==> config.mk <==
export PLATFORM = asap7
export DESIGN_NAME = csa_resolve_pipe
export DESIGN_NICKNAME = d
export VERILOG_FILES = /design/src/rtl/csa_resolve_pipe.sv
export SDC_FILE = /design/constraint.sdc
export NUM_CORES = 1
export LEC_CHECK = 0
export ABC_AREA = 1
export BUFFER_PORTS_ARGS = -buffer_cell BUFx4_ASAP7_75t_R
export CORE_UTILIZATION = 50
export CORNER = BC
export DETAILED_ROUTE_END_ITERATION = 7
export PLACE_DENSITY = 0.82
export SYNTH_ARGS = -nofsm -noshare
export SYNTH_HDL_FRONTEND = slang
export SYNTH_SLANG_ARGS = --single-unit
==> constraint.sdc <==
# times in ps, capacitances in fF
create_clock -name clk -period 298 [get_ports clk]
set_input_delay 59.6 -clock clk [delete_from_list [all_inputs] [get_ports clk]]
set_output_delay 59.6 -clock clk [all_outputs]
set_load 5 [all_outputs]
==> src/rtl/csa_resolve_pipe.sv <==
// Two-stage carry-propagate adder that resolves a carry-save (sum, carry) pair into binary.
// Optional macro CSA_RESOLVE_ZERO_FLAG_EN adds a registered result_zero output.
module csa_resolve_pipe #(
    parameter int unsigned WIDTH = 32,
    parameter int unsigned SPLIT = 16
) (
    input  logic             clk,
    input  logic             rst_n,
    input  logic             in_valid,
    output logic             in_ready,
    input  logic [WIDTH-1:0] sum_in,
    input  logic [WIDTH-1:0] carry_in,
    output logic             out_valid,
    input  logic             out_ready,
    output logic [WIDTH-1:0] result,
`ifdef CSA_RESOLVE_ZERO_FLAG_EN
    output logic             result_zero,
`endif
    output logic             carry_out
);
    localparam int unsigned HW = WIDTH - SPLIT;

    logic             v1;
    logic             v2;
    logic             s2_ready;
    logic             load1;
    logic             load2;
    logic [SPLIT:0]   lo;
    logic [HW:0]      hi;
    logic [SPLIT-1:0] lo_reg;
    logic             c1;
    logic [HW-1:0]    sum_hi;
    logic [HW-1:0]    carry_hi;

    assign s2_ready  = !v2 || out_ready;
    assign in_ready  = !v1 || s2_ready;
    assign out_valid = v2;
    assign load1     = in_valid && in_ready;
    assign load2     = v1 && s2_ready;

    assign lo = {1'b0, sum_in[SPLIT-1:0]} + {1'b0, carry_in[SPLIT-1:0]};
    assign hi = {1'b0, sum_hi} + {1'b0, carry_hi} + {{HW{1'b0}}, c1};

    always_ff @(posedge clk or negedge rst_n) begin
        if (!rst_n) begin
            v1 <= 1'b0;
            v2 <= 1'b0;
        end else begin
            v1 <= load1 || (v1 && !s2_ready);
            v2 <= load2 || (v2 && !out_ready);
        end
    end

    always_ff @(posedge clk or negedge rst_n) begin
        if (!rst_n) begin
            lo_reg   <= '0;
            c1       <= 1'b0;
            sum_hi   <= '0;
            carry_hi <= '0;
        end else if (load1) begin
            lo_reg   <= lo[SPLIT-1:0];
            c1       <= lo[SPLIT];
            sum_hi   <= sum_in[WIDTH-1:SPLIT];
            carry_hi <= carry_in[WIDTH-1:SPLIT];
        end
    end

    // Stage 2 only loads when the consumer has freed the slot, so outputs hold under stall.
    always_ff @(posedge clk or negedge rst_n) begin
        if (!rst_n) begin
            result    <= '0;
            carry_out <= 1'b0;
        end else if (load2) begin
            result    <= {hi[HW-1:0], lo_reg};
            carry_out <= hi[HW];
        end
    end

`ifdef CSA_RESOLVE_ZERO_FLAG_EN
    always_ff @(posedge clk or negedge rst_n) begin
        if (!rst_n) begin
            result_zero <= 1'b0;
        end else if (load2) begin
            result_zero <= ({hi[HW-1:0], lo_reg} == '0);
        end
    end
`endif
endmodule

; ---- Word-level counts from Yosys, hierarchy flattened
; Cells that the tools add are included.
[op_classes]
n_addsub = 3
reduce_logical = 12
[op_table]
columns = operator, n
row1 = adder 16 x 16 -> 17 bit, 2
row2 = adder 17 x 1 -> 17 bit, 1
row3 = logical AND 1 bit, 4
row4 = logical NOT 1 bit, 4
row5 = logical OR 1 bit, 4
[totals]
ff_bits = 84
inputBits = 68
output_inout_bits = 35

; ---- Depth between registers and ports, before layout
[logic_depth]
word_depth = 5
mapped_depth = 11
depth_no_buf = 11

; ---- Worst setup path before layout
; No wires, ideal clock.
[synth_path]
path_kind = register to register
startpoint = reg sum_hi[0]
endpoint = reg result[24]
setup_time_ps = 14.8
arrival_time_ps = 213.7
setup_slack_ps = 69.6
path_stages_with_launch = 10
n_path_buf = 0
path_cell_list = DFFASRHQNx1 INVx1 FAx1 INVx1 FAx1 INVx1 AO21x1 AO21x1 XOR2x2 AO21x1
[synth_via]
elab_chain_len = 2
[synth_rtl]
columns = item, line_no
row1 = start: declaration, 32  ; logic [HW-1:0] sum_hi;
row2 = start signal: assignment, 63  ; sum_hi <= sum_in[WIDTH-1:SPLIT];
row3 = adder 16 x 16 -> 17 bit, 42  ; assign hi = {1'b0, sum_hi} + {1'b0, carry_hi} + {{HW{1'b0}}, c1};
row4 = adder 17 x 1 -> 17 bit, 42
row5 = end signal: assignment, 74  ; result <= {hi[HW-1:0], lo_reg};
row6 = end: declaration, 15  ; output logic [WIDTH-1:0] result,
; Every way passes these cells.
; A chain may end at the register's enable or synchronous reset.

; ---- Worst setup path in the final report
; Same ends and word-level chain as after synthesis.

==> flow_summary_export.csv <==
group,metric,value,unit
synth,synth_cell_type_count,31,
cts,cts_tree,"done",
floorplan,io-pin-count,103,
worst_setup_path,cp.arrival,274,ps
route,m2_length,590,um
job,cap_violations,0,
floorplan,start_util,0.506,
cells_and_area,layout_common_cells,"NOR2x1, BUFx4, INVx1, DFFASRHQNx1, TIEHIx1",
power_and_ir_drop,total_power,1.70,mW
cells_and_area,diodes,0,
route,dr_wl_m4,133,um
global_route,first_global_vias,5386,
cells_and_area,area_growth,20.9,%
floorplan,die-width,15.1,um
timing,worstMarginPinSlew,190,ps
cts,cts_buffers,9,
floorplan,die_area,227,um2
cells_and_area,final_util,0.612,
timing,finalSetupTns,0,ps
route,drt-initial-drc-count,190,
power_and_ir_drop,power.density,16500,nW/um2
timing,rsz0062_at_grt,"no",
cells_and_area,largest_register_ff_count,32,
place,dp.final_hpwl,1190,um
cells_and_area,multi_input_area,47.3,um2
synth,yosys_warnings,1,
timing,fin_worst_skew,3.38,ps
route,vias,5600,
worst_setup_path,cp-start-kind,"register",
floorplan,core-area,169,um2
floorplan,rows,48,
worst_setup_path,crit_path_max_fanout,3,
cts,clk_latency,48,ps
worst_hold_path,hold-path-cell-count,2,
timing,slew_headroom,0.406,
synth,seq_area_frac_synth,0.373,
synth,synth_top_area_share,0.373,
cells_and_area,seqCellArea,31.8,um2
timing,setup_viol,0,
global_route,grt_pass1_wl,2440,um
timing,clock.fmax,4170,MHz
synth,avgSynthCellArea,0.129,um2
route,wirelength,1460,um
floorplan,die_h,15.1,um
power_and_ir_drop,irDropWorstVdd,4.39,mV
place,gp_congestion,0.531,
worst_setup_path,critPathRequiredTime,332,ps
synth,synth_compound_area_frac,0.202,
cts,hold_buffers,0,
cts,cts_buffer_depth,2,
worst_setup_path,ff2ff_path_depth,9,
route,dr.pass1.iters,4,
timing,drv_slew,0,
timing,min_period_over_period,0.805,
cts,cts.sinks,84,
synth,synth_xor_xnor_area_share,0.0968,
cts,path_clk_slew,19,ps
timing,final-hold-violation-count,0,
cells_and_area,num-nets-final,914,
status,status,"completed",
cells_and_area,final_common_cell,"NOR2x1",
synth,ys_seq_elements,84,
synth,synthCells,662,
cts,cts_setup_buffers,0,
global_route,grt_use_total,0.0823,
cts,cts_resized,0,
place,portBuffers,102,
synth,mappedNetlistArea,85.4,um2
cells_and_area,fillers,937,
worst_setup_path,critPathCaptureType,"register",
cts,htreeDepth,3,
route,dr_wl_m3,676,um
cells_and_area,regMostFlops,"result",
timing,timing.final.crit_period,240,ps
global_route,overflow,0,
power_and_ir_drop,p_leak,53.4,nW
worst_setup_path,critical_path_class,"reg -> reg",
cells_and_area,drive_gt1_frac,0.248,
cts,root_buffer,"BUFx4",
synth,synth-simple-area-share,0.246,
synth,synth.area.top_cells,"DFFASRHQNx1, NOR2x1, NAND2x1, AO21x1, XOR2x2",
synth,synth_top_area_cell,"DFFASRHQNx1",
worst_hold_path,worstHoldPathType,"in -> reg",
route,antenna_left,0,
synth,synth-adder-area-share,0.00870,
global_route,grt_max_degree,85,
route,vias_per_cell,5.94,
route,drc,0,
route,wl_per_cell,1.55,um
synth,synth_comb_area_leader,"simple AND/OR/NAND/NOR gates",
## worst max-delay path, cell delays in order (launching register included)
cell	delay, ps
DFFASRHQNx1	46
INVx1	13
FAx1	25
INVx1	18
FAx1	28
INVx1	16
AO21x1	24
AO21x1	20
XOR2x2	23
AO21x1	12
## worst paths after layout
| check | slack [ps] | to | from |
|---|---|---|---|
| hold reg to reg | 38 | result[23] | result[23] |
| min in group asynchronous | 32 | v1 | rst_n |
| hold / removal | 21 | out_valid | out_ready |
| setup / recovery | 58 | result[24] | sum_hi[0] |
| setup reg to reg | 58 | result[24] | sum_hi[0] |
| max in group asynchronous | 217 | carry_hi[10] | rst_n |
## cells by family after synthesis
family          count (synthesis)
xor+xnor                       51
compound gates                165
simple gates                  230
fa+ha+maj                       4
flops                          84
buf+inv                       127
other cells                     1
## power breakdown
group          total [mW]  switching, mW  internal [mW]
logic               0.845          0.458          0.387
clock network       0.278          0.147          0.131
registers           0.578         0.0806          0.497
total                1.70          0.686           1.02
## per-stage QoR
stage               worst slack (ps)  instances  cell area, um2  hold slack, ps
finish                          58.1        943             103            21.4
global route                    49.3        943             103            17.8
CTS                             58.1        943             103            19.9
detailed placement              60.3        928             102            38.6
global placement                62.0        928             102            38.3
floorplan                       69.6        745            89.1            36.8
## metal layers
layer  up-vias  share of wire  GRT usage
M7           -              0          0
M6           0              0          0
M5           0          0.038     0.0274
M4          64          0.091     0.0275
M3         258           0.46      0.152
M2        2967           0.40      0.199
M1        2311              -          -
## cell type report
cell class / count / area share
inverter: 109 / 0.0472
clock inverter: 2 / 0.00198
clock buffer: 13 / 0.0148
tap: 96 / 0.0271
multi-input combinational: 450 / 0.458
sequential: 84 / 0.308
tie: 84 / 0.0356
timing repair buffer: 105 / 0.107
## cell usage after synthesis
cell,n
NOR2x1,113
INVx1,103
DFFASRHQNx1,84
NAND2x1,79
AO21x1,70
AOI21x1,39
OAI21x1,39
XOR2x2,30
AND2x2,16
XNOR2x2,15
BUFx2,12
OA21x2,12
NAND2x2,6
AND3x1,5
BUFx3,5
INVx2,5
NOR3x1,4
XNOR2x1,4
FAx1,3
NAND3x1,3
AOI22x1,2
OR2x2,2
OR4x1,2
XOR2x1,2
AO21x2,1
AOI211x1,1
AOI221x1,1
BUFx5,1
INVx3,1
MAJx2,1
TIEHIx1,1
Power figures use the tool's default switching activity.
